Note: the PDK is modified. The flow below ran on IHP SG13G2 with a modified .lib file, in which the cells' delays, pin capacitances and power were randomly rescaled. The results are therefore not those of the original IHP SG13G2. The other PDK files (.lef, .gds, wire RC) are unchanged.

[src/rtl/food_placer_pkg.sv]
// -----------------------------------------------------------------------------
// food_placer_pkg
//   Shared constants for the snake-game food placer. These are the playfield
//   limits, the wall outline, the reset food position and LFSR settings. The
//   package also holds the placement FSM state encoding and the LFSR step
//   function.
// -----------------------------------------------------------------------------
package food_placer_pkg;

  localparam int unsigned FP_COORD_W   = 8;
  localparam int unsigned FP_N_FOOD    = 2;

  // Legal food cells (inclusive)
  localparam logic [7:0]  FP_X_MIN     = 8'h11;
  localparam logic [7:0]  FP_X_MAX     = 8'h89;
  localparam logic [7:0]  FP_Y_MIN     = 8'h0B;
  localparam logic [7:0]  FP_Y_MAX     = 8'h6D;

  // Wall is drawn strictly outside these limits
  localparam logic [7:0]  FP_WALL_XL   = 8'h10;
  localparam logic [7:0]  FP_WALL_XH   = 8'h90;
  localparam logic [7:0]  FP_WALL_YL   = 8'h0A;
  localparam logic [7:0]  FP_WALL_YH   = 8'h6E;

  localparam logic [7:0]  FP_INIT_X    = 8'h50;
  localparam logic [7:0]  FP_INIT_Y    = 8'h47;

  localparam logic [15:0] FP_LFSR_SEED = 16'hACE1;
  localparam logic [15:0] FP_LFSR_TAPS = 16'hB400;
  localparam int unsigned FP_MAX_TRIES = 8;

  typedef enum logic [1:0] {
    ST_IDLE    = 2'd0,
    ST_PROPOSE = 2'd1,
    ST_CHECK   = 2'd2,
    ST_COMMIT  = 2'd3
  } fsm_state_e;

  // One step of the right-shifting Galois LFSR
  function automatic logic [15:0] lfsr_step(input logic [15:0] s);
    return (s >> 1) ^ (s[0] ? FP_LFSR_TAPS : 16'h0000);
  endfunction

endpackage

[src/rtl/food_placer_lfsr16.sv]
// -----------------------------------------------------------------------------
// food_placer_lfsr16
//   Free-running 16-bit Galois LFSR that serves as the random cell source.
//   Ports:
//     clk     in   clock
//     rst     in   asynchronous active-low reset (loads SEED)
//     en      in   advance one step per cycle when high
//     lfsr_o  out  current LFSR state
// -----------------------------------------------------------------------------
module food_placer_lfsr16
  import food_placer_pkg::*;
#(
  parameter logic [15:0] SEED = FP_LFSR_SEED
) (
  input  logic        clk,
  input  logic        rst,
  input  logic        en,
  output logic [15:0] lfsr_o
);

  logic [15:0] lfsr_q;
  logic [15:0] lfsr_d;

  assign lfsr_d = en ? lfsr_step(lfsr_q) : lfsr_q;

  always_ff @(posedge clk or negedge rst) begin
    if (!rst) begin
      lfsr_q <= SEED;
    end else begin
      lfsr_q <= lfsr_d;
    end
  end

  assign lfsr_o = lfsr_q;

endmodule

[src/rtl/food_placer.sv]
// -----------------------------------------------------------------------------
// food_placer
//   Keeps N_FOOD food slots inside the playfield. When a food is eaten, the
//   placer puts new food at an LFSR-random cell. Cells that hold the snake
//   (found through the chk_* handshake) or other food are rejected. The block
//   also registers the food and wall pixel flags for the VGA drawing path.
//   Ports:
//     clk, rst            clock; asynchronous active-low reset
//     c_pixel, r_pixel    current pixel column/row
//     gen_food[N_FOOD]    per-slot "eaten, replace" pulse
//     game_over           freeze: abort the search and blank the food
//     chk_req/chk_X/chk_Y occupancy query (held stable until acknowledged)
//     chk_ack/chk_hit     query answer; chk_hit is valid with chk_ack
//     food_X/food_Y       packed slot coordinates, slot i at [i*COORD_W +: COORD_W]
//     food_valid          slot holds a placed food
//     food_prnt           registered: current pixel is a valid food
//     bound_prnt          registered: current pixel is wall
//     busy                placement in progress
//     gen_fail            1-cycle pulse: slot left empty after MAX_TRIES rejections
// -----------------------------------------------------------------------------
module food_placer
  import food_placer_pkg::*;
#(
  parameter int unsigned        COORD_W   = FP_COORD_W,
  parameter int unsigned        N_FOOD    = FP_N_FOOD,
  parameter logic [COORD_W-1:0] X_MIN     = COORD_W'(FP_X_MIN),
  parameter logic [COORD_W-1:0] X_MAX     = COORD_W'(FP_X_MAX),
  parameter logic [COORD_W-1:0] Y_MIN     = COORD_W'(FP_Y_MIN),
  parameter logic [COORD_W-1:0] Y_MAX     = COORD_W'(FP_Y_MAX),
  parameter logic [COORD_W-1:0] WALL_XL   = COORD_W'(FP_WALL_XL),
  parameter logic [COORD_W-1:0] WALL_XH   = COORD_W'(FP_WALL_XH),
  parameter logic [COORD_W-1:0] WALL_YL   = COORD_W'(FP_WALL_YL),
  parameter logic [COORD_W-1:0] WALL_YH   = COORD_W'(FP_WALL_YH),
  parameter logic [COORD_W-1:0] INIT_X    = COORD_W'(FP_INIT_X),
  parameter logic [COORD_W-1:0] INIT_Y    = COORD_W'(FP_INIT_Y),
  parameter logic [15:0]        LFSR_SEED = FP_LFSR_SEED,
  parameter int unsigned        MAX_TRIES = FP_MAX_TRIES
) (
  input  logic                        clk,
  input  logic                        rst,
  input  logic [COORD_W-1:0]          c_pixel,
  input  logic [COORD_W-1:0]          r_pixel,
  input  logic [N_FOOD-1:0]           gen_food,
  input  logic                        game_over,
  output logic                        chk_req,
  output logic [COORD_W-1:0]          chk_X,
  output logic [COORD_W-1:0]          chk_Y,
  input  logic                        chk_ack,
  input  logic                        chk_hit,
  output logic [N_FOOD*COORD_W-1:0]   food_X,
  output logic [N_FOOD*COORD_W-1:0]   food_Y,
  output logic [N_FOOD-1:0]           food_valid,
  output logic                        food_prnt,
  output logic                        bound_prnt,
  output logic                        busy,
  output logic                        gen_fail
);

  localparam int unsigned      IDX_W     = (N_FOOD > 1) ? $clog2(N_FOOD) : 1;
  localparam int unsigned      TRY_W     = $clog2(MAX_TRIES + 1);
  localparam logic [TRY_W-1:0] TRY_LIMIT = TRY_W'(MAX_TRIES);

  fsm_state_e          state_q;
  logic [IDX_W-1:0]    cur_idx_q;
  logic [TRY_W-1:0]    tries_q;
  logic [COORD_W-1:0]  cand_x_q, cand_y_q;
  logic                gen_fail_q;
  logic [COORD_W-1:0]  slot_x_q [N_FOOD];
  logic [COORD_W-1:0]  slot_y_q [N_FOOD];
  logic [N_FOOD-1:0]   valid_q, valid_d;
  logic [N_FOOD-1:0]   pending_q, pending_d;
  logic                food_prnt_q, bound_prnt_q;

  logic [15:0]         lfsr_val;
  logic [COORD_W-1:0]  cand_x, cand_y;
  logic                cand_in_field;
  logic [N_FOOD-1:0]   coll_vec, pix_vec;
  logic [IDX_W-1:0]    pick_idx;
  logic                pick_go, abort, commit_go;
  logic [N_FOOD-1:0]   pick_onehot, cur_onehot;
  logic [TRY_W-1:0]    tries_inc;
  logic                tries_out;

  food_placer_lfsr16 #(.SEED(LFSR_SEED)) u_lfsr (
    .clk    (clk),
    .rst    (rst),
    .en     (1'b1),
    .lfsr_o (lfsr_val)
  );

  assign cand_x = COORD_W'(lfsr_val[7:0]);
  assign cand_y = COORD_W'(lfsr_val[15:8]);
  assign cand_in_field = (cand_x >= X_MIN) && (cand_x <= X_MAX) &&
                         (cand_y >= Y_MIN) && (cand_y <= Y_MAX);

  // Per-slot compares: candidate collision (the slot being placed is excluded),
  // pixel match, and output packing.
  generate
    for (genvar gi = 0; gi < N_FOOD; gi++) begin : g_slot
      assign coll_vec[gi] = valid_q[gi] && (cur_idx_q != IDX_W'(gi)) &&
                            (slot_x_q[gi] == cand_x) && (slot_y_q[gi] == cand_y);
      assign pix_vec[gi]  = valid_q[gi] && (c_pixel == slot_x_q[gi]) &&
                            (r_pixel == slot_y_q[gi]);
      assign food_X[gi*COORD_W +: COORD_W] = slot_x_q[gi];
      assign food_Y[gi*COORD_W +: COORD_W] = slot_y_q[gi];
    end
  endgenerate

  // Lowest pending slot wins
  always_comb begin
    pick_idx = '0;
    for (int i = N_FOOD - 1; i >= 0; i--) begin
      if (pending_q[i]) pick_idx = IDX_W'(i);
    end
  end

  assign pick_go     = (state_q == ST_IDLE) && !game_over && (pending_q != '0);
  assign abort       = (state_q != ST_IDLE) && game_over;
  assign commit_go   = (state_q == ST_COMMIT) && !game_over;
  assign pick_onehot = N_FOOD'(1) << pick_idx;
  assign cur_onehot  = N_FOOD'(1) << cur_idx_q;

  // Saturating try counter; a placement ends once it reaches the limit
  assign tries_inc = (tries_q == TRY_LIMIT) ? tries_q : tries_q + TRY_W'(1);
  assign tries_out = (tries_inc == TRY_LIMIT);

  // gen_food is applied last, so an eat request beats a same-cycle pick
  // (pending) and a same-cycle commit (valid).
  always_comb begin
    pending_d = pending_q;
    if (pick_go) pending_d = pending_d & ~pick_onehot;
    if (abort)   pending_d = pending_d | cur_onehot;
    pending_d = pending_d | gen_food;

    valid_d = valid_q;
    if (commit_go) valid_d = valid_d | cur_onehot;
    valid_d = valid_d & ~gen_food;
  end

  always_ff @(posedge clk or negedge rst) begin
    if (!rst) begin
      valid_q   <= N_FOOD'(1);
      pending_q <= ~N_FOOD'(1);
    end else begin
      valid_q   <= valid_d;
      pending_q <= pending_d;
    end
  end

  // Placement FSM
  always_ff @(posedge clk or negedge rst) begin
    if (!rst) begin
      state_q    <= ST_IDLE;
      cur_idx_q  <= '0;
      tries_q    <= '0;
      cand_x_q   <= '0;
      cand_y_q   <= '0;
      gen_fail_q <= 1'b0;
      for (int i = 0; i < N_FOOD; i++) begin
        slot_x_q[i] <= (i == 0) ? INIT_X : '0;
        slot_y_q[i] <= (i == 0) ? INIT_Y : '0;
      end
    end else begin
      gen_fail_q <= 1'b0;
      if (abort) begin
        state_q <= ST_IDLE;
      end else begin
        case (state_q)
          ST_IDLE: begin
            if (pick_go) begin
              cur_idx_q <= pick_idx;
              tries_q   <= '0;
              state_q   <= ST_PROPOSE;
            end
          end
          ST_PROPOSE: begin
            cand_x_q <= cand_x;
            cand_y_q <= cand_y;
            // Out-of-field candidates are skipped for free; a clash with
            // another food costs a try.
            if (cand_in_field) begin
              if (coll_vec != '0) begin
                tries_q <= tries_inc;
                if (tries_out) begin
                  gen_fail_q <= 1'b1;
                  state_q    <= ST_IDLE;
                end
              end else begin
                state_q <= ST_CHECK;
              end
            end
          end
          ST_CHECK: begin
            if (chk_ack) begin
              if (chk_hit) begin
                tries_q <= tries_inc;
                if (tries_out) begin
                  gen_fail_q <= 1'b1;
                  state_q    <= ST_IDLE;
                end else begin
                  state_q <= ST_PROPOSE;
                end
              end else begin
                state_q <= ST_COMMIT;
              end
            end
          end
          ST_COMMIT: begin
            slot_x_q[cur_idx_q] <= cand_x_q;
            slot_y_q[cur_idx_q] <= cand_y_q;
            state_q             <= ST_IDLE;
          end
          default: state_q <= ST_IDLE;
        endcase
      end
    end
  end

  // Pixel flags, one cycle behind c_pixel/r_pixel
  always_ff @(posedge clk or negedge rst) begin
    if (!rst) begin
      food_prnt_q  <= 1'b0;
      bound_prnt_q <= 1'b0;
    end else begin
      food_prnt_q  <= !game_over && (pix_vec != '0);
      bound_prnt_q <= (c_pixel < WALL_XL) || (c_pixel > WALL_XH) ||
                      (r_pixel < WALL_YL) || (r_pixel > WALL_YH);
    end
  end

  assign chk_req    = (state_q == ST_CHECK);
  assign chk_X      = cand_x_q;
  assign chk_Y      = cand_y_q;
  assign food_valid = valid_q;
  assign food_prnt  = food_prnt_q;
  assign bound_prnt = bound_prnt_q;
  assign busy       = (state_q != ST_IDLE);
  assign gen_fail   = gen_fail_q;

endmodule

[config.mk]
export PLATFORM = ihp-sg13g2
export DESIGN_NAME = food_placer
export DESIGN_NICKNAME = d
export VERILOG_FILES = /design/src/rtl/food_placer_pkg.sv /design/src/rtl/food_placer_lfsr16.sv /design/src/rtl/food_placer.sv
export SDC_FILE = /design/constraint.sdc
export NUM_CORES = 1
export LEC_CHECK = 0
export BUFFER_PORTS_ARGS = -buffer_cell sg13g2_buf_2
export CAP_MARGIN = 20
export CORE_ASPECT_RATIO = 0.7
export CORE_UTILIZATION = 56
export CTS_CLUSTER_SIZE = 5
export DETAILED_ROUTE_END_ITERATION = 12
export LIB_FILES = /design/modified/sg13g2_stdcell_typ_1p20V_25C.lib
export PLACE_DENSITY = 0.8
export REMOVE_ABC_BUFFERS = 1
export SETUP_SLACK_MARGIN = 0.1
export SKIP_CTS_REPAIR_TIMING = 1
export SLEW_MARGIN = 30
export SYNTH_ARGS = -nofsm -noshare
export SYNTH_HDL_FRONTEND = slang
export SYNTH_SLANG_ARGS = --single-unit
[constraint.sdc]
create_clock -name clk -period 2.14 [get_ports clk]
set_input_delay 0.107 -clock clk [delete_from_list [all_inputs] [get_ports clk]]
set_output_delay 0.107 -clock clk [all_outputs]
set_load 0.1 [all_outputs]
[ihp-sg13g2_excerpts/config.mk]
# From ihp-sg13g2/config.mk (excerpt)
# The design's config.mk overrides what is set with ?=.
export DONT_USE_CELLS += \
sg13g2_lgcp_1 \
sg13g2_sighold \
sg13g2_slgcp_1 \
sg13g2_dfrbp_2
export MIN_ROUTING_LAYER    ?= Metal2
export MAX_ROUTING_LAYER    ?= Metal5
[ihp-sg13g2_excerpts/tech.lef]
# From ihp-sg13g2/lef/sg13g2_tech.lef (excerpt)
LAYER Metal2
  TYPE ROUTING ;
  DIRECTION VERTICAL ;
  PITCH 0.48 ;
  WIDTH 0.20 ;
END Metal2
LAYER Metal3
  TYPE ROUTING ;
  DIRECTION HORIZONTAL ;
  PITCH 0.42 ;
  WIDTH 0.20 ;
END Metal3
LAYER Metal4
  TYPE ROUTING ;
  DIRECTION VERTICAL ;
  PITCH 0.48 ;
  WIDTH 0.20 ;
END Metal4
LAYER Metal5
  TYPE ROUTING ;
  DIRECTION HORIZONTAL ;
  PITCH 0.42 ;
  WIDTH 0.20 ;
END Metal5
# From ihp-sg13g2/lef/sg13g2_stdcell.lef (excerpt)
SITE CoreSite
  CLASS CORE ;
  SIZE 0.48 BY 3.78 ;
END CoreSite
[ihp-sg13g2_excerpts/setRC.tcl]
# From ihp-sg13g2/setRC.tcl (excerpt)
# Resistance in kohm and capacitance in pF, per um of wire. Final timing uses extracted values instead.
set_layer_rc -layer Metal2 -resistance 2.53519E-03 -capacitance 1.69121E-04
set_layer_rc -layer Metal3 -resistance 1.54329E-03 -capacitance 1.82832E-04
set_layer_rc -layer Metal4 -resistance 6.31424E-04 -capacitance 1.66454E-04
set_layer_rc -layer Metal5 -resistance 6.84051E-04 -capacitance 8.57431E-05
set_wire_rc -signal -resistance 2.07259E-03 -capacitance 1.73072E-04
set_wire_rc -clock -resistance 2.48603E-03 -capacitance 1.44812E-04
[ihp-sg13g2_excerpts/modified/cells.lib]
/* Modified .lib (not the original IHP SG13G2 values) */
/* An excerpt, not the whole library; the values are the modified ones that the flow read. Cells:
   for some kinds of gate, the type with the most instances after synthesis of the first run. Some
   cells of the worst setup path after layout of the first run are included. Delay tables are given
   for some arcs of that path, cut to the rows and columns near its slews and loads. Where several
   tables fit an arc's edges, the slowest sets its delay; tables that set no delay on this path are
   left out. The other tables are samples, cut to their first index points. Other cells, attributes
   and tables are omitted. */
/* /design/modified/sg13g2_stdcell_typ_1p20V_25C.lib (modified) */
library (sg13g2_stdcell_typ_1p20V_25C) {
  delay_model : table_lookup;
  capacitive_load_unit (1,pf);
  leakage_power_unit : "1pW";
  time_unit : "1ns";
  voltage_unit : "1V";
  input_threshold_pct_fall : 50;
  input_threshold_pct_rise : 50;
  nom_voltage : 1.2;
  output_threshold_pct_fall : 50;
  output_threshold_pct_rise : 50;
  slew_lower_threshold_pct_fall : 20;
  slew_lower_threshold_pct_rise : 20;
  slew_upper_threshold_pct_fall : 80;
  slew_upper_threshold_pct_rise : 80;
  power_lut_template (POWER_7x7ds1) {
    variable_1 : input_transition_time;
    variable_2 : total_output_net_capacitance;
  }
  lu_table_template (TIMING_DELAY_7x7ds1) {
    variable_1 : input_net_transition;
    variable_2 : total_output_net_capacitance;
  }
  power_lut_template (passive_POWER_7x1ds1) {
    variable_1 : input_transition_time;
  }
  cell (sg13g2_a21oi_1) {
    area : 9.072;
    cell_leakage_power : 138.517;
    pin (Y) {
      direction : "output";
      function : "!((A1*A2)+B1)";
      timing () {
        related_pin : "A1";
        timing_sense : negative_unate;
        timing_type : combinational;
        cell_rise (TIMING_DELAY_7x7ds1) {
          index_1 ("0.174, 0.3294");
          index_2 ("0.001, 0.0234");
          values ( \
            "0.097145, 0.267066", \
            "0.11675, 0.320968" \
          );
        }
      }
    }
    pin (A1) {
      direction : "input";
      capacitance : 0.00286322;
    }
    pin (A2) {
      direction : "input";
      capacitance : 0.00289702;
    }
    pin (B1) {
      direction : "input";
      capacitance : 0.00273438;
    }
  }
  cell (sg13g2_and4_1) {
    area : 14.5152;
    cell_leakage_power : 177.734;
    pin (X) {
      direction : "output";
      function : "(A*B*C*D)";
      timing () {
        related_pin : "A";
        timing_sense : positive_unate;
        timing_type : combinational;
        cell_rise (TIMING_DELAY_7x7ds1) {
          index_1 ("0.0186, 0.0966, 0.174");
          index_2 ("0.001, 0.0234");
          values ( \
            "0.127437, 0.220248", \
            "0.161123, 0.254703", \
            "0.188636, 0.283242" \
          );
        }
      }
    }
    pin (A) {
      direction : "input";
      capacitance : 0.00199061;
    }
    pin (B) {
      direction : "input";
      capacitance : 0.00209646;
    }
    pin (C) {
      direction : "input";
      capacitance : 0.0020926;
    }
    pin (D) {
      direction : "input";
      capacitance : 0.00209929;
    }
  }
  cell (sg13g2_buf_1) {
    area : 7.2576;
    cell_leakage_power : 131.277;
    pin (X) {
      direction : "output";
      function : "A";
      timing () {
        related_pin : "A";
        timing_sense : positive_unate;
        timing_type : combinational;
        cell_rise (TIMING_DELAY_7x7ds1) {
          index_1 ("0.0186, 0.0966");
          index_2 ("0.001, 0.0234, 0.039");
          values ( \
            "0.0606351, 0.140684, 0.193847", \
            "0.101229, 0.182058, 0.235307" \
          );
        }
      }
    }
    pin (A) {
      direction : "input";
      capacitance : 0.00255763;
    }
  }
  cell (sg13g2_dfrbpq_1) {
    area : 48.9888;
    cell_leakage_power : 382.887;
    pin (Q) {
      direction : "output";
      function : "IQ";
      timing () {
        related_pin : "CLK";
        timing_sense : non_unate;
        timing_type : rising_edge;
        cell_rise (TIMING_DELAY_7x7ds1) {
          index_1 ("0.0186, 0.0966");
          index_2 ("0.0234, 0.039, 0.0648");
          values ( \
            "0.285807, 0.341685, 0.434397", \
            "0.335016, 0.391043, 0.483293" \
          );
        }
      }
    }
    pin (CLK) {
      direction : "input";
      capacitance : 0.00254811;
      internal_power () {
        rise_power (passive_POWER_7x1ds1) {
          index_1 ("0.0186, 0.0966");
          values ( \
            "0.0115991, 0.0111935" \
          );
        }
      }
    }
    pin (D) {
      direction : "input";
      capacitance : 0.00130605;
    }
    pin (RESET_B) {
      direction : "input";
      capacitance : 0.00467973;
    }
    ff (IQ,IQN) {
      clear : "RESET_B'";
      clocked_on : "CLK";
      next_state : "D";
    }
  }
  cell (sg13g2_inv_1) {
    area : 5.4432;
    cell_leakage_power : 57.9629;
    pin (Y) {
      direction : "output";
      function : "!(A)";
      timing () {
        related_pin : "A";
        timing_sense : negative_unate;
        timing_type : combinational;
        cell_rise (TIMING_DELAY_7x7ds1) {
          index_1 ("0.0186, 0.0966");
          index_2 ("0.001, 0.0234, 0.039");
          values ( \
            "0.0316696, 0.130741, 0.197331", \
            "0.0613434, 0.196164, 0.265407" \
          );
        }
      }
    }
    pin (A) {
      direction : "input";
      capacitance : 0.00275275;
    }
  }
  cell (sg13g2_mux2_1) {
    area : 18.144;
    cell_leakage_power : 179.827;
    pin (X) {
      direction : "output";
      function : "(!S*A0)+(S*A1)";
      timing () {
        related_pin : "A0";
        timing_sense : positive_unate;
        timing_type : combinational;
        cell_rise (TIMING_DELAY_7x7ds1) {
          index_1 ("0.0186, 0.0966, 0.174");
          index_2 ("0.001, 0.0234, 0.039");
          values ( \
            "0.136862, 0.2592, 0.336098", \
            "0.198384, 0.321299, 0.398364", \
            "0.240249, 0.364711, 0.442024" \
          );
        }
      }
      internal_power () {
        related_pin : "S";
        rise_power (POWER_7x7ds1) {
          index_1 ("0.0186, 0.0966, 0.174");
          index_2 ("0.001, 0.0234");
          values ( \
            "0.0145228, 0.0151318", \
            "0.0143767, 0.0149548", \
            "0.0143268, 0.0147916" \
          );
        }
      }
    }
    pin (A0) {
      direction : "input";
      capacitance : 0.00300299;
    }
    pin (A1) {
      direction : "input";
      capacitance : 0.00311538;
    }
    pin (S) {
      direction : "input";
      capacitance : 0.00545433;
    }
  }
  cell (sg13g2_nand4_1) {
    area : 10.8864;
    cell_leakage_power : 138.273;
    pin (Y) {
      direction : "output";
      function : "!(A*B*C*D)";
      timing () {
        related_pin : "A";
        timing_sense : negative_unate;
        timing_type : combinational;
        cell_fall (TIMING_DELAY_7x7ds1) {
          index_1 ("0.0966, 0.174, 0.3294");
          index_2 ("0.001, 0.0234");
          values ( \
            "0.159905, 0.517442", \
            "0.19527, 0.58127", \
            "0.245885, 0.696622" \
          );
        }
      }
      timing () {
        related_pin : "B";
        timing_sense : negative_unate;
        timing_type : combinational;
        cell_fall (TIMING_DELAY_7x7ds1) {
          index_1 ("0.0186, 0.0966, 0.174");
          index_2 ("0.001, 0.0234");
          values ( \
            "0.136749, 0.47846", \
            "0.186441, 0.539952", \
            "0.221829, 0.598262" \
          );
        }
      }
    }
    pin (A) {
      direction : "input";
      capacitance : 0.00289974;
    }
    pin (B) {
      direction : "input";
      capacitance : 0.00304044;
    }
    pin (C) {
      direction : "input";
      capacitance : 0.00305936;
    }
    pin (D) {
      direction : "input";
      capacitance : 0.00302933;
    }
  }
  cell (sg13g2_nor2_1) {
    area : 7.2576;
    cell_leakage_power : 57.2172;
    pin (Y) {
      direction : "output";
      function : "!(A+B)";
    }
    pin (A) {
      direction : "input";
      capacitance : 0.00322312;
    }
    pin (B) {
      direction : "input";
      capacitance : 0.0030942;
    }
  }
  cell (sg13g2_nor3_1) {
    area : 9.072;
    pin (Y) {
      direction : "output";
      function : "!(A+B+C)";
      timing () {
        related_pin : "B";
        timing_sense : negative_unate;
        timing_type : combinational;
        cell_rise (TIMING_DELAY_7x7ds1) {
          index_1 ("0.174, 0.3294");
          index_2 ("0.001, 0.0234");
          values ( \
            "0.209107, 0.604747", \
            "0.2482, 0.69792" \
          );
        }
      }
    }
    pin (A) {
      direction : "input";
      capacitance : 0.00319164;
    }
    pin (B) {
      direction : "input";
      capacitance : 0.0032036;
    }
    pin (C) {
      direction : "input";
      capacitance : 0.00307269;
    }
  }
  cell (sg13g2_o21ai_1) {
    area : 9.072;
    cell_leakage_power : 143.103;
    pin (Y) {
      direction : "output";
      function : "!((A1+A2)*B1)";
      timing () {
        related_pin : "A1";
        timing_sense : negative_unate;
        timing_type : combinational;
        cell_rise (TIMING_DELAY_7x7ds1) {
          index_1 ("0.0966, 0.174, 0.3294");
          index_2 ("0.001, 0.0234");
          values ( \
            "0.10393, 0.279075", \
            "0.124134, 0.309304", \
            "0.152796, 0.364628" \
          );
        }
      }
    }
    pin (A1) {
      direction : "input";
      capacitance : 0.00377614;
    }
    pin (A2) {
      direction : "input";
      capacitance : 0.00374147;
    }
    pin (B1) {
      direction : "input";
      capacitance : 0.00359479;
    }
  }
  cell (sg13g2_or2_1) {
    area : 9.072;
    cell_leakage_power : 150.512;
    pin (X) {
      direction : "output";
      function : "(A+B)";
      timing () {
        related_pin : "A";
        timing_sense : positive_unate;
        timing_type : combinational;
        cell_rise (TIMING_DELAY_7x7ds1) {
          index_1 ("0.0186, 0.0966");
          index_2 ("0.001, 0.0234");
          values ( \
            "0.072713, 0.15782", \
            "0.120654, 0.206436" \
          );
        }
      }
    }
    pin (A) {
      direction : "input";
      capacitance : 0.00219719;
    }
    pin (B) {
      direction : "input";
      capacitance : 0.00204444;
    }
  }
  cell (sg13g2_xnor2_1) {
    area : 14.5152;
    cell_leakage_power : 208.401;
    pin (Y) {
      direction : "output";
      function : "!(A^B)";
      internal_power () {
        related_pin : "B";
        rise_power (POWER_7x7ds1) {
          index_1 ("0.0186, 0.0966, 0.174");
          index_2 ("0.001, 0.0234, 0.039");
          values ( \
            "0.00795466, 0.0079216, 0.00774113", \
            "0.00761747, 0.00777512, 0.00773681", \
            "0.00762305, 0.00778906, 0.00773407" \
          );
        }
      }
    }
    pin (A) {
      direction : "input";
      capacitance : 0.00528448;
    }
    pin (B) {
      direction : "input";
      capacitance : 0.00478301;
    }
  }
  cell (sg13g2_xor2_1) {
    area : 14.5152;
    pin (X) {
      direction : "output";
      function : "(A^B)";
      timing () {
        related_pin : "A";
        timing_sense : positive_unate;
        timing_type : combinational;
        when : "!B";
        cell_rise (TIMING_DELAY_7x7ds1) {
          index_1 ("0.0966, 0.174");
          index_2 ("0.001, 0.0234");
          values ( \
            "0.122833, 0.273267", \
            "0.150982, 0.300701" \
          );
        }
      }
    }
    pin (A) {
      direction : "input";
      capacitance : 0.00540055;
    }
    pin (B) {
      direction : "input";
      capacitance : 0.00482747;
    }
  }
}
Results with the modified .lib:
### Word level (Yosys, flattened, before mapping)

Cells that the tools add are included.

| word-level totals | value |
|---|---|
| logic and storage cells | 128 |
| bits of input ports | 23 |
| flip-flop bits (word level) | 78 |

| operators by class | value |
|---|---|
| muxes and demuxes | 33 |
| shifts and indexed selects | 2 |
| reduce and logical (&&, ||, !) cells | 34 |
| order comparisons | 10 |
| eq/ne operators | 22 |
| add/sub/neg operators | 1 |
| bitwise operators | 11 |

Operator list:

| operator | number |
|---|---|
| $eq 8x8->1 | 8 |
| $bwmux 16 | 2 |
| $mux 4 | 6 |
| $mux 2 | 10 |
| $logic_and 1x1->1 | 19 |
| $mux 16 | 1 |
| $xor 15x16->16 | 1 |
| $pmux 4 s3 | 1 |
| $mux 1 | 9 |
| $demux 8 s1 | 1 |
| $eq 4x4->1 const B | 2 |
| $ge 8x4->1 const B | 1 |
| $ge 8x5->1 const B | 1 |
| $gt 8x7->1 const B | 1 |
| $gt 8x8->1 const B | 1 |
| $le 8x7->1 const B | 1 |
| $le 8x8->1 const B | 1 |
| $lt 8x4->1 const B | 1 |
| $lt 8x5->1 const B | 1 |
| $mux 8 | 1 |
| $pmux 2 s4 | 1 |
| $reduce_bool 2->1 | 4 |
| $reduce_and 7->1 | 1 |
| $ne 2x2->1 const B | 3 |
| 23 further kinds | 35 |

### Depth between registers and ports, before layout

Gate-level depths: netlist of the first run.

| logic depth | value |
|---|---|
| depth after elaboration | 9 |
| gate-level depth with buffers | 8 |

### By module

A second synthesis of the first run with hierarchy kept.

| unflattened totals | value |
|---|---|
| cell total of the unflattened synthesis | 377 |
| area, all modules | 7384.5 um^2 |

By module, submodules not included:

| module | area each (um^2) | cells each | seq. area each (um^2) | instances |
|---|---|---|---|---|
| food_placer | 6132.6 | 323 | 3037.3 | 1 |
| food_placer_lfsr16 | 1251.9 | 54 | 783.8 | 1 |

### Worst setup path after synthesis of the first run

OpenSTA, ideal clock, no wires.

| timing | value |
|---|---|
| path kind | register to register |
| start point | register state_q[1] |
| end point | register tries_q[1] |
| path buffers | 1 |
| slack | -0.377 ns |
| clock period less this slack | 2.517 ns |
| stages on the path, launching flop included | 9 |
| arrival | 2.339 ns |
| cell sequence | dfrbpq_1 buf_8 nor2b_2 nand3_1 o21ai_1 nand2_2 a21oi_2 nand4_1 nand2b_1 |

| on the way | value |
|---|---|
| elaborated cells on any way between the ends | 16 |

RTL lines:

| item | RTL line | source |
|---|---|---|
| from (decl) | food_placer.sv:63 | `fsm_state_e state_q;` |
| from (signal assigned) | food_placer.sv:153 | `state_q <= ST_IDLE;` |
| from (signal assigned) | food_placer.sv:166 | `state_q <= ST_IDLE;` |
| from (signal assigned) | food_placer.sv:173 | `state_q <= ST_PROPOSE;` |
| $eq 2x2->1 (*) | - |  |
| named net chk_req | food_placer.sv:45 | `output logic chk_req,` |
| $ne 2x1->1 (no source line) or $reduce_bool 3->1 (tied branches) | - |  |
| $reduce_and 7->1 (no source line) | - |  |
| to (signal assigned) | food_placer.sv:183 | `tries_q <= tries_inc;` |
| to (signal assigned) | food_placer.sv:196 | `tries_q <= tries_inc;` |
| to (decl) | food_placer.sv:65 | `logic [TRY_W-1:0] tries_q;` |

Mark *: on every way through the listed nets, which the timed path passes. The rest lies on a longest branch.
A chain may end at the register's enable or synchronous reset.

### Final worst setup path of the first run

| timing | value |
|---|---|
| start point | register slot_x_q (netlist bit food_X[0]) |
| end point | register tries_q[3] |

| on the way | value |
|---|---|
| cells in the longest elaborated chain, start to end | 6 |

Ends and longest elaborated chain:

| item | RTL line | source |
|---|---|---|
| from (decl) | food_placer.sv:68 | `logic [COORD_W-1:0] slot_x_q [N_FOOD];` |
| from (signal, indexed assignment) | food_placer.sv:160 | `slot_x_q[i] <= (i == 0) ? INIT_X : '0;` |
| from (signal, indexed assignment) | food_placer.sv:209 | `slot_x_q[cur_idx_q] <= cand_x_q;` |
| $eq 8x8->1 | food_placer.sv:101 | `(slot_x_q[gi] == cand_x) && (slot_y_q[gi] == cand_y);` |
| $logic_and 1x1->1 | food_placer.sv:100 | `assign coll_vec[gi] = valid_q[gi] && (cur_idx_q != IDX_W'(gi)) &&` |
| $logic_and 1x1->1 | food_placer.sv:101 |  |
| $reduce_bool 2->1 | food_placer.sv:182 | `if (coll_vec != '0) begin` |
| $ne 2x2->1 (no source line) | - |  |
| $reduce_and 7->1 (no source line) | - |  |

Every way passes these cells.

### Use of the excerpt's cells after synthesis of the first run

Cells by type:

| cell | number | area (um^2) |
|---|---|---|
| dfrbpq_1 | 78 | 3821.1 |
| xnor2_1 | 40 | 580.6 |
| mux2_1 | 35 | 635.0 |
| xor2_1 | 27 | 391.9 |
| nor2_1 | 24 | 174.2 |
| inv_1 | 21 | 114.3 |
| a21oi_1 | 19 | 172.4 |
| o21ai_1 | 19 | 172.4 |
| nand4_1 | 17 | 185.1 |
| nor3_1 | 9 | 81.6 |
| buf_1 | 7 | 50.8 |
| or2_1 | 3 | 27.2 |
| and4_1 | 2 | 29.0 |
| types not in the excerpt (22) | 65 | 674.7 |
| total | 366 | 7110.4 |

### Slew, load and delay along the final worst setup path of the first run

Loads are pin plus wire capacitance. Wire resistance can move a delay away from a plain table lookup.

| launch | value |
|---|---|
| path kind | register to register |
| clock arrival at the launching flip-flop | 0.4383 ns |

Arcs:

| cell | pins | edges | input wire delay (ns) | slew at the input (ns) | output load (pF) | arc delay (ns) | arrival at the output (ns) |
|---|---|---|---|---|---|---|---|
| dfrbpq_1 | CLK to Q | rise to rise | 0.0000 | 0.0427 | 0.0298 | 0.3235 | 0.7618 |
| xor2_1 | A to X | rise to rise | 0.0006 | 0.1629 | 0.0080 | 0.1938 | 0.9562 |
| nand4_1 | B to Y | rise to fall | 0.0001 | 0.1138 | 0.0042 | 0.2459 | 1.2023 |
| nor3_1 | B to Y | fall to rise | 0.0000 | 0.1864 | 0.0053 | 0.2887 | 1.4910 |
| a22oi_1 | B1 to Y | rise to fall | 0.0001 | 0.2415 | 0.0105 | 0.1643 | 1.6554 |
| o21ai_1 | A1 to Y | fall to rise | 0.0001 | 0.1350 | 0.0167 | 0.2402 | 1.8957 |
| nand4_1 | A to Y | rise to fall | 0.0001 | 0.2244 | 0.0077 | 0.3340 | 2.2299 |
| a21oi_1 | A1 to Y | fall to rise | 0.0001 | 0.2864 | 0.0060 | 0.1550 | 2.3849 |

| end of the path | value |
|---|---|
| arrival | 2.3850 ns |
| required time | 2.4032 ns |
| slack | 0.0182 ns |

Results with the modified .lib:
==> key figures, run 1 <==
Power
  – Leakage power figure: 253 nW
  – Comb pwr share: 0.418
  – PD cells: a little over 800 nW/um2
  – Psw: 2.75 mW
  – Clock Power Share: 0.155
  – Max IR drop VDD: slightly above 10 mV
  – Sequential Power Share: 0.426
  – Sw frac: 0.387
  – Power Internal: 4.36 mW

Timing
  – Slew Viols, Final: 0
  – Final min period: between 2 and 2.5 ns
  – Fin. Hold Viols: 0
  – RSZ-0062 raised after global routing: yes
  – Final Setup Violations: 0
  – Period utilization: 0.992
  – Slew headroom: 0.811
  – Max-fanout violation count: 1
  – Fmax: about 470 MHz
  – Worst-Margin Slew: around 0.47 ns
  – Worst Slack Setup Final: 0.0182 ns
  – Fin Clk Skew: between 0.005 and 0.006 ns

Layout
  – P&R area growth vs syn: 23.1%
  – Commonest cells after routing, fill and taps aside: 85 x buf_2, 62 x dfrbpq_1, 61 x buf_1, 40 x xnor2_1, 35 x mux2_1
  – Nets@finish: 546
  – Post-route cell area: roughly 8800 um2
  – Number of diodes: 0
  – Commonest non-fill, non-tap cell in the layout: buf_2
  – Fraction of layout cells with a size suffix above 1: 0.254

GRT
  – Number of global-route vias before repair: approximately 3400
  – Initial antenna violation count: 0
  – Largest net degree at the start of global routing: 17
  – Gr ovfl total: 0
  – Global-route wire length before repair: between 20000 and 25000 um
  – Total GRT Usage: 0.0962

Drt
  – DRC Markers: 0
  – Vias: 3257
  – WL per Instance: ~29 um
  – First-pass DRT Iterations: 4
  – Initial DRC count: 272
  – Routed wire length: 15400 um
  – Antenna viol nets, final: 0
  – Via density: between 6 and 7

Place
  – Number of port buffers: 77
  – Setup WS pre-CTS: -0.0183 ns
  – RD Place Congestion: 0.535
  – DPL Wire Length: 12000 um
  – Placed cell areas: roughly 8000 um2

Synth
  – Ys flop type: dfrbpq_1
  – Sequential share of the synthesized area: 0.537
  – Distinct cell type count after synthesis: 35
  – Cell count after synthesis: around 370
  – Yosys warns: 1
  – #FFs+latches synth: between 70 and 80
  – Mean Syn Cell Area: 19.4 um2
  – Post-Syn Area: just over 7000 um2

Critical path
  – Crit path launch type: register
  – Worst Path Arrival: ~2.4 ns
  – R2R setup slack: around 0.018 ns
  – FF-to-FF End: tries_q[3]
  – R2R Path Start: food_X[0]
  – Reg2reg path depth: 7
  – WP data required: between 2 and 2.5 ns
  – CP endpoint kind: register
  – Critical setup path kind: register to register
  – Crit path max fanout: 4

Die
  – Starting Density: 0.583
  – Die height: ~130 um
  – Die width: between 150 and 200 um
  – Tap cells: 0
  – Ports: between 70 and 80
  – Die area: 21900 um2
  – Core area: 12200 um2
  – Floorplan row count: 24

Clock tree
  – H-tree Lvls: 4
  – Clk buf depth: 2
  – Root Buffer: buf_4
  – Clk pin slew, worst setup/hold paths: around 0.050 ns
  – Worst-Skew Late Latency: 0.44 ns
  – CTS buffer count: 17
  – # clock sinks: a little under 80
  – CTS tree: built

Min path
  – HP Start: chk_hit
  – Worst min-delay path class: input port to register
  – Endpoint, Worst Hold: gen_fail
  – Hold Path Cell Cnt: 3

Run status
  – Violated checks: max-fanout violations
  – Outcome: complete, but fails checks

Job
  – Max Cap Viol: 0
-- critical path, stage by stage (launching register included) --
cell and delay [ns]:
dfrbpq_1 0.32, xor2_1 0.19, nand4_1 0.25, nor3_1 0.29, a22oi_1 0.16, o21ai_1 0.24
nand4_1 0.33, a21oi_1 0.15
-- metal layers --
metal / part of all wire / track usage / routed length, um / vias up
Metal5: 0 / 0 / 0 / -
Metal4: 0.027 / 0 / 418 / 0
Metal3: 0.51 / 0.176 / 7930 / 79
Metal2: 0.46 / 0.212 / 7070 / 1537
Metal1: - / - / - / 1641
-- sequential cells by signal, indices dropped and copies added (netlist names) --
signal and cells:
food_X 16, food_Y 16, u_lfsr.lfsr_o 16, chk_X 8, chk_Y 8, tries_q 4
food_valid 2, pending_q 2, state_q 2, bound_prnt 1, cur_idx_q 1, food_prnt 1
gen_fail 1
-- worst max-delay path by stage --
stage / startpoint / to / slack (ns) / depth (start not counted)
3_3_place_gp: u_lfsr.lfsr_o[7] / tries_q[1] / -0.02 / 8
4_1_cts: food_X[5] / tries_q[3] / -0.10 / 7
5_1_grt: u_lfsr.lfsr_o[6] / tries_q[3] / -0.13 / 7
6_report: food_X[0] / tries_q[3] / 0.02 / 7
2_1_floorplan: state_q[0] / food_X[10] / -1.03 / 3
3_5_place_dp: food_X[5] / tries_q[1] / -0.02 / 8
-- cell usage after synthesis (2+ instances only) --
library cell   n  share of area
inv_1         21          0.016
buf_4          2         0.0041
nor2_1        24          0.024
nand3_1       10          0.013
xor2_1        27          0.055
o21ai_1       19          0.024
dfrbpq_1      78           0.54
nor2b_1        5         0.0064
xnor2_1       40          0.082
nand4_1       17          0.026
nand2b_2       2         0.0041
buf_1          7         0.0071
or2_1          3         0.0038
a22oi_1        7          0.011
nor3_1         9          0.011
a21oi_1       19          0.024
nand2_1       12          0.012
mux2_1        35          0.089
and4_1         2         0.0041
nand2b_1       6         0.0077
nor4_1         5         0.0077
a221oi_1       3         0.0061
-- layout make-up --
class	count	area, um2
clock buffer	17	392
clock inverter	2	10.9
fill	558	3440
inverter	22	122
multi-input combinational	255	3120
sequential	78	3850
timing repair buffer	149	1260
-- cells by family (layout without fill, tap and decap cells) --
logic type	count (synthesis)	in the layout	synth area share
AND/OR/NAND/NOR	103	103	0.134
flip-flops	78	78	0.537
AO/OA/AOI/OAI	50	50	0.0691
multiplexers	35	35	0.0893
buffers and inverters	33	190	0.0329
XOR/XNOR	67	67	0.137
-- power groups by stage --
| stage | clock network [mW] | logic [mW] | registers [mW] |
|---|---|---|---|
| after floorplan | 0 | 1.03 | 4.17 |
| after global placement | 0 | 2.90 | 3.03 |
| after detailed placement | 0 | 2.92 | 3.05 |
| after CTS | 1.11 | 2.94 | 3.03 |
| after global routing | 1.17 | 3.12 | 3.08 |
| final | 1.10 | 2.98 | 3.03 |
-- through the flow --
step | utilization | setup TNS, ns | instances | power (mW) | hold slack, ns
detailed placement | 0.664 | -0.0183 | 486 | 5.97 | 0.308
global placement | 0.664 | -0.0212 | 486 | 5.92 | 0.299
CTS | 0.697 | -0.169 | 505 | 7.07 | -0.150
floorplan | - | -21.20 | 355 | 5.20 | 0.172
finish | 0.718 | 0 | 523 | 7.11 | 0.0318
global route | 0.718 | -0.325 | 523 | 7.38 | 0.0381
Power figures use the tool's default switching activity.
==> inputs of run 2 (changes only) <==
Settings changed: CORE_MARGIN set to 20.
Results with the modified .lib:
==> run 2 against run 1 <==
  * The flow finishes with violations (max-fanout violations, negative setup slack)
  * Global-route usage shrank 0.74 points
  * Critical path depth is the same
  * First-iteration DRC count shrank 32%
  * Non-clock buffer count shrank 2
  * Combinational power is essentially flat
  * Sequential share of layout area grew 0.064 points
  * Cell count shrank 0.38%
  * Routed wire length grew 0.33%
  * Highest routed layer unchanged
  * Register-to-register slack lost 0.07 ns
==> key figures, run 2 (synthesis results as in run 1) <==
Die
  – Tap cells: 0
  – Die area: approximately 23000 um2
  – Die height: around 130 um
  – Starting Density: 0.583
  – Core area: 12200 um2
  – Floorplan row count: 24
  – Die width: 175 um
  – Ports: just under 80

Layout
  – Layout fillers: about 530
  – Commonest non-fill, non-tap cell in the layout: buf_2
  – Commonest cells after routing, fill and taps aside: 83 x buf_2, 62 x dfrbpq_1, 59 x buf_1, 40 x xnor2_1, 35 x mux2_1
  – P&R area growth vs syn: 22.9%
  – Number of diodes: 0
  – Finished Layout Cells: 521
  – Fraction of layout cells with a size suffix above 1: 0.253
  – Final core utilization: 0.717
  – Post-route cell area: 8740 um2
  – Nets@finish: approximately 540

Timing
  – Period utilization: 1.02
  – RSZ-0062 raised after global routing: yes
  – Final min period: around 2.2 ns
  – Max-fanout violation count: 1
  – Fin Clk Skew: 0.00422 ns
  – Worst Slack Setup Final: -0.0481 ns
  – Final Setup Violations: 2
  – Worst-Margin Slew: 0.391 ns
  – Slew headroom: 0.844
  – Fmax: between 400 and 500 MHz
  – Slew Viols, Final: 0
  – Fin. Hold Viols: 0

Drt
  – Vias: roughly 3300
  – First-pass DRT Iterations: 4
  – Routed wire length: between 15000 and 20000 um
  – DRC Markers: 0
  – Initial DRC count: about 180
  – Antenna viol nets, final: 0
  – WL Metal2: 7100 um
  – DR WL Metal4: between 200 and 300 um
  – Wire length on Metal3: between 8000 and 9000 um
  – WL per Instance: between 20 and 30 um
  – Via density: 6.26

Power
  – PD cells: ~800 nW/um2
  – Power Total: roughly 7.1 mW
  – Leakage power figure: ~260 nW
  – Max IR drop VDD: between 10 and 15 mV

Critical path
  – Crit path max fanout: 4
  – WP data required: around 2.4 ns
  – R2R setup slack: -0.05 ns
  – CP endpoint kind: register
  – Critical setup path kind: register to register
  – R2R Path Start: u_lfsr.lfsr_o[15]
  – Worst Path Arrival: about 2.4 ns
  – Reg2reg path depth: 7
  – FF-to-FF End: tries_q[1]
  – Crit path launch: u_lfsr.lfsr_o[15]
  – Crit path launch type: register

Clock tree
  – Clk buf depth: 2
  – H-tree Lvls: 4
  – Root Buffer: buf_4
  – Worst-Skew Late Latency: approximately 0.44 ns
  – CTS tree: built
  – CTS buffer count: 17
  – Clk pin slew, worst setup/hold paths: around 0.050 ns
  – # clock sinks: 78

GRT
  – Largest net degree at the start of global routing: 17
  – Total GRT Usage: 0.0888
  – Gr ovfl total: 0
  – Number of global-route vias before repair: between 3000 and 4000
  – Initial antenna violation count: 0
  – Global-route wire length before repair: between 20000 and 25000 um

Place
  – Number of port buffers: slightly below 80
  – RD Place Congestion: between 0.5 and 0.6
  – DPL Wire Length: ~12000 um
  – Setup WS pre-CTS: -0.0505 ns
  – Inst Count DP: just under 500
  – Placed cell areas: around 8000 um2

Run status
  – Outcome: complete, but fails checks
  – Violated checks: max-fanout violations, negative setup slack

Job
  – Max Cap Viol: 0

Min path
  – Hold Path Cell Cnt: 3
  – Worst min-delay path class: input port to register
  – HP Start: chk_hit
  – Endpoint, Worst Hold: gen_fail
run 2: area by class of cell:
class	count	area (um2)	share of cell area
Clock buffer	17	392	0.0448
Clock inverter	2	10.9	0.00125
Inverter	22	122	0.0139
Multi-Input combinational cell	255	3100	0.355
Sequential cell	78	3850	0.440
Timing Repair Buffer	147	1270	0.145
run 2: critical path, stage by stage, from the launching register on:
cell and delay (ns):
dfrbpq_2 0.27, xor2_1 0.16, nand4_1 0.28, nor4_1 0.38
a22oi_1 0.17, o21ai_1 0.26, nand4_1 0.31, nand2b_1 0.17
run 2: through the flow:
stage | TNS (ns) | hold WS, ns
final | -0.0686 | 0.0282
after global routing | -0.267 | 0.0172
after CTS | -0.0945 | -0.160
after detailed placement | -0.0505 | 0.284
after global placement | 0 | 0.282
after floorplan | -21.20 | 0.172
run 2: power breakdown:
part / total [mW] / switching (mW) / internal, mW
Combinational: 3.00 / 2.06 / 0.944
Clock: 1.11 / 0.376 / 0.734
Sequential: 3.03 / 0.326 / 2.71
run 2: how the worst max path moves through the flow:
stage / endpoint / slack (ns)
finish: tries_q[1] / -0.05
global route: tries_q[1] / -0.14
CTS: tries_q[1] / -0.08
detailed placement: tries_q[1] / -0.05
global placement: tries_q[1] / 0.04
floorplan: food_X[10] / -1.03
run 2: per-layer routing:
layer   share of wire  track usage
Metal2           0.46        0.194
Metal3           0.52        0.165
Metal4          0.019            0
Metal5              0            0
==> inputs of run 3 (changes only) <==
Settings changed: MAX_ROUTING_LAYER set to Metal4, RECOVER_POWER set to 50.
Results with the modified .lib:
==> run 3 against run 2 <==
  * The flow still finishes with violations (max-fanout violations, negative setup slack)
  * Worst setup slack improved by 0.015 ns
  * Clock-buffer cell count unchanged
  * Cell count unchanged
  * Sequential power about the same
  * Combinational power is essentially flat
  * Critical endpoint unchanged
==> key figures, run 3 (synthesis results as in run 1) <==
Timing
  – Fmax: roughly 460 MHz
  – Max-fanout violation count: 1
  – Worst-Margin Slew: about 0.38 ns
  – RSZ-0062 raised after global routing: yes
  – Fin Clk Skew: 0.00610 ns
  – Final Setup Violations: 2
  – Slew Viols, Final: 0
  – Worst Slack Setup Final: -0.0334 ns
  – Final min period: around 2.2 ns
  – Slew headroom: 0.848
  – TNS Setup: -0.0381 ns
  – Period utilization: 1.02
  – Fin. Hold Viols: 0

Power
  – Max IR drop VDD: 11.8 mV
  – Leakage power figure: 257 nW
  – Power Internal: 4.38 mW
  – Comb pwr share: 0.420
  – Power Total: between 7 and 8 mW
  – Sw frac: 0.387
  – Sequential Power Share: 0.424
  – Clock Power Share: 0.155
  – PD cells: around 820 nW/um2
  – Psw: 2.76 mW

Min path
  – Worst min-delay path class: input port to register
  – HP Start: chk_hit

GRT
  – Number of global-route vias before repair: about 3400
  – Gr ovfl total: 0
  – Total GRT Usage: 0.124
  – Initial antenna violation count: 0
  – Largest net degree at the start of global routing: 17
  – Global-route wire length before repair: 23200 um

Critical path
  – Worst path cell trace: xor2_1 > nand4_1 > nor4_1 > a22oi_1 > o21ai_1 > nand4_1 > nand2b_1
  – Critical Path Most Common Cell: nand4_1
  – Crit path buffers/inverters: 0
  – Crit path max fanout: 4
  – R2R Path Start: u_lfsr.lfsr_o[15]
  – Worst Path Arrival: roughly 2.4 ns
  – Slowest stage delay, CP: around 0.37 ns
  – Largest delay share family, worst path: simple AND/OR/NAND/NOR gates
  – WP data required: between 2 and 2.5 ns
  – Critical-path top delay cell: nor4_1
  – CP endpoint kind: register
  – Crit path launch type: register
  – Crit path launch: u_lfsr.lfsr_o[15]
  – Critical setup path kind: register to register

Clock tree
  – CTS tree: built
  – H-tree Lvls: 4
  – Worst-Skew Late Latency: ~0.44 ns
  – Root Buffer: buf_4
  – CTS buffer count: 17
  – Clk buf depth: 2
  – Clk pin slew, worst setup/hold paths: 0.05 ns
  – # clock sinks: a little under 80

Run status
  – Violated checks: max-fanout violations, negative setup slack
  – Outcome: complete, but fails checks

Place
  – Setup WS pre-CTS: -0.0505 ns
  – RD Place Congestion: around 0.65
  – DPL Wire Length: between 10000 and 15000 um
  – Number of port buffers: 77

Layout
  – P&R area growth vs syn: 22.9%
  – Fraction of layout cells with a size suffix above 1: 0.251
  – Nets@finish: ~540
  – Number of diodes: 0
  – Commonest non-fill, non-tap cell in the layout: buf_2
  – Layout fillers: between 500 and 600
  – Commonest cells after routing, fill and taps aside: 82 x buf_2, 62 x dfrbpq_1, 60 x buf_1, 40 x xnor2_1, 35 x mux2_1

Drt
  – WL per Instance: around 30 um
  – DR WL Metal4: about 290 um
  – Wire length on Metal3: 8070 um
  – WL Metal2: about 7200 um
  – Antenna viol nets, final: 0
  – DRC Markers: 0
  – Initial DRC count: around 190
  – Via density: between 6 and 7
  – Vias: roughly 3300
  – First-pass DRT Iterations: 4
  – Routed wire length: 15600 um

Die
  – Ports: slightly below 80
  – Die area: ~23000 um2
  – Die height: 134 um
  – Starting Density: 0.583
  – Die width: about 170 um
  – Floorplan row count: 24
  – Tap cells: 0
  – Core area: 12200 um2

Job
  – Max Cap Viol: 0
==> run 3: changes by cell type in the layout (fill, tap and decap cells not counted) <==
cell   delta
buf_1     +1
buf_2     -1
==> run 3: power groups by stage <==
stage | sequential (mW) | clock [mW] | combinational (mW)
floorplan | 4.17 | 0 | 1.03
global placement | 3.02 | 0 | 2.93
detailed placement | 3.03 | 0 | 2.95
CTS | 3.01 | 1.12 | 2.96
global route | 3.08 | 1.17 | 3.14
finish | 3.03 | 1.11 | 3.00
==> run 3: path summary, 6_finish.rpt <==
| path | depth (start not counted) | slack (ns) | end |
|---|---|---|---|
| worst max-delay path | 7 | -0.03 | tries_q[1] |
| worst min-delay path | 3 | 0.03 | gen_fail |
| worst max register to register | 7 | -0.03 | tries_q[1] |
| worst min register to register | 0 | 0.30 | u_lfsr.lfsr_o[3] |
| max in group asynchronous | 4 | 0.89 | u_lfsr.lfsr_o[13] |
| min in group asynchronous | 2 | 0.52 | u_lfsr.lfsr_o[5] |
==> run 3: area by class of cell <==
type                       count  area (um2)  area share
multi-input combinational    255        3100       0.355
clock inverter                 2        10.9     0.00125
sequential                    78        3850       0.441
inverter                      22         122      0.0139
timing repair buffer         147        1270       0.145
clock buffer                  17         392      0.0448
==> run 3: metal layers <==
layer   global-route usage  share of wire  up-vias
Metal2               0.193           0.46     1571
Metal4                   0          0.018        0
Metal1                   -              -     1639
Metal3               0.165           0.52       74
Metal5                   -              0        -
==> run 3: tightest hold or removal path: stages <==
cell and delay (ns):
buf_2 0.08, nand3_1 0.11, a221oi_1 0.12
==> run 3: through the flow <==
stage	util	cells	hold WS, ns	area [um2]
floorplan	-	355	0.172	7000
global placement	0.664	486	0.282	8100
detailed placement	0.664	486	0.284	8100
CTS	0.697	505	-0.160	8500
global route	0.717	521	0.0177	8740
finish	0.717	521	0.0344	8740
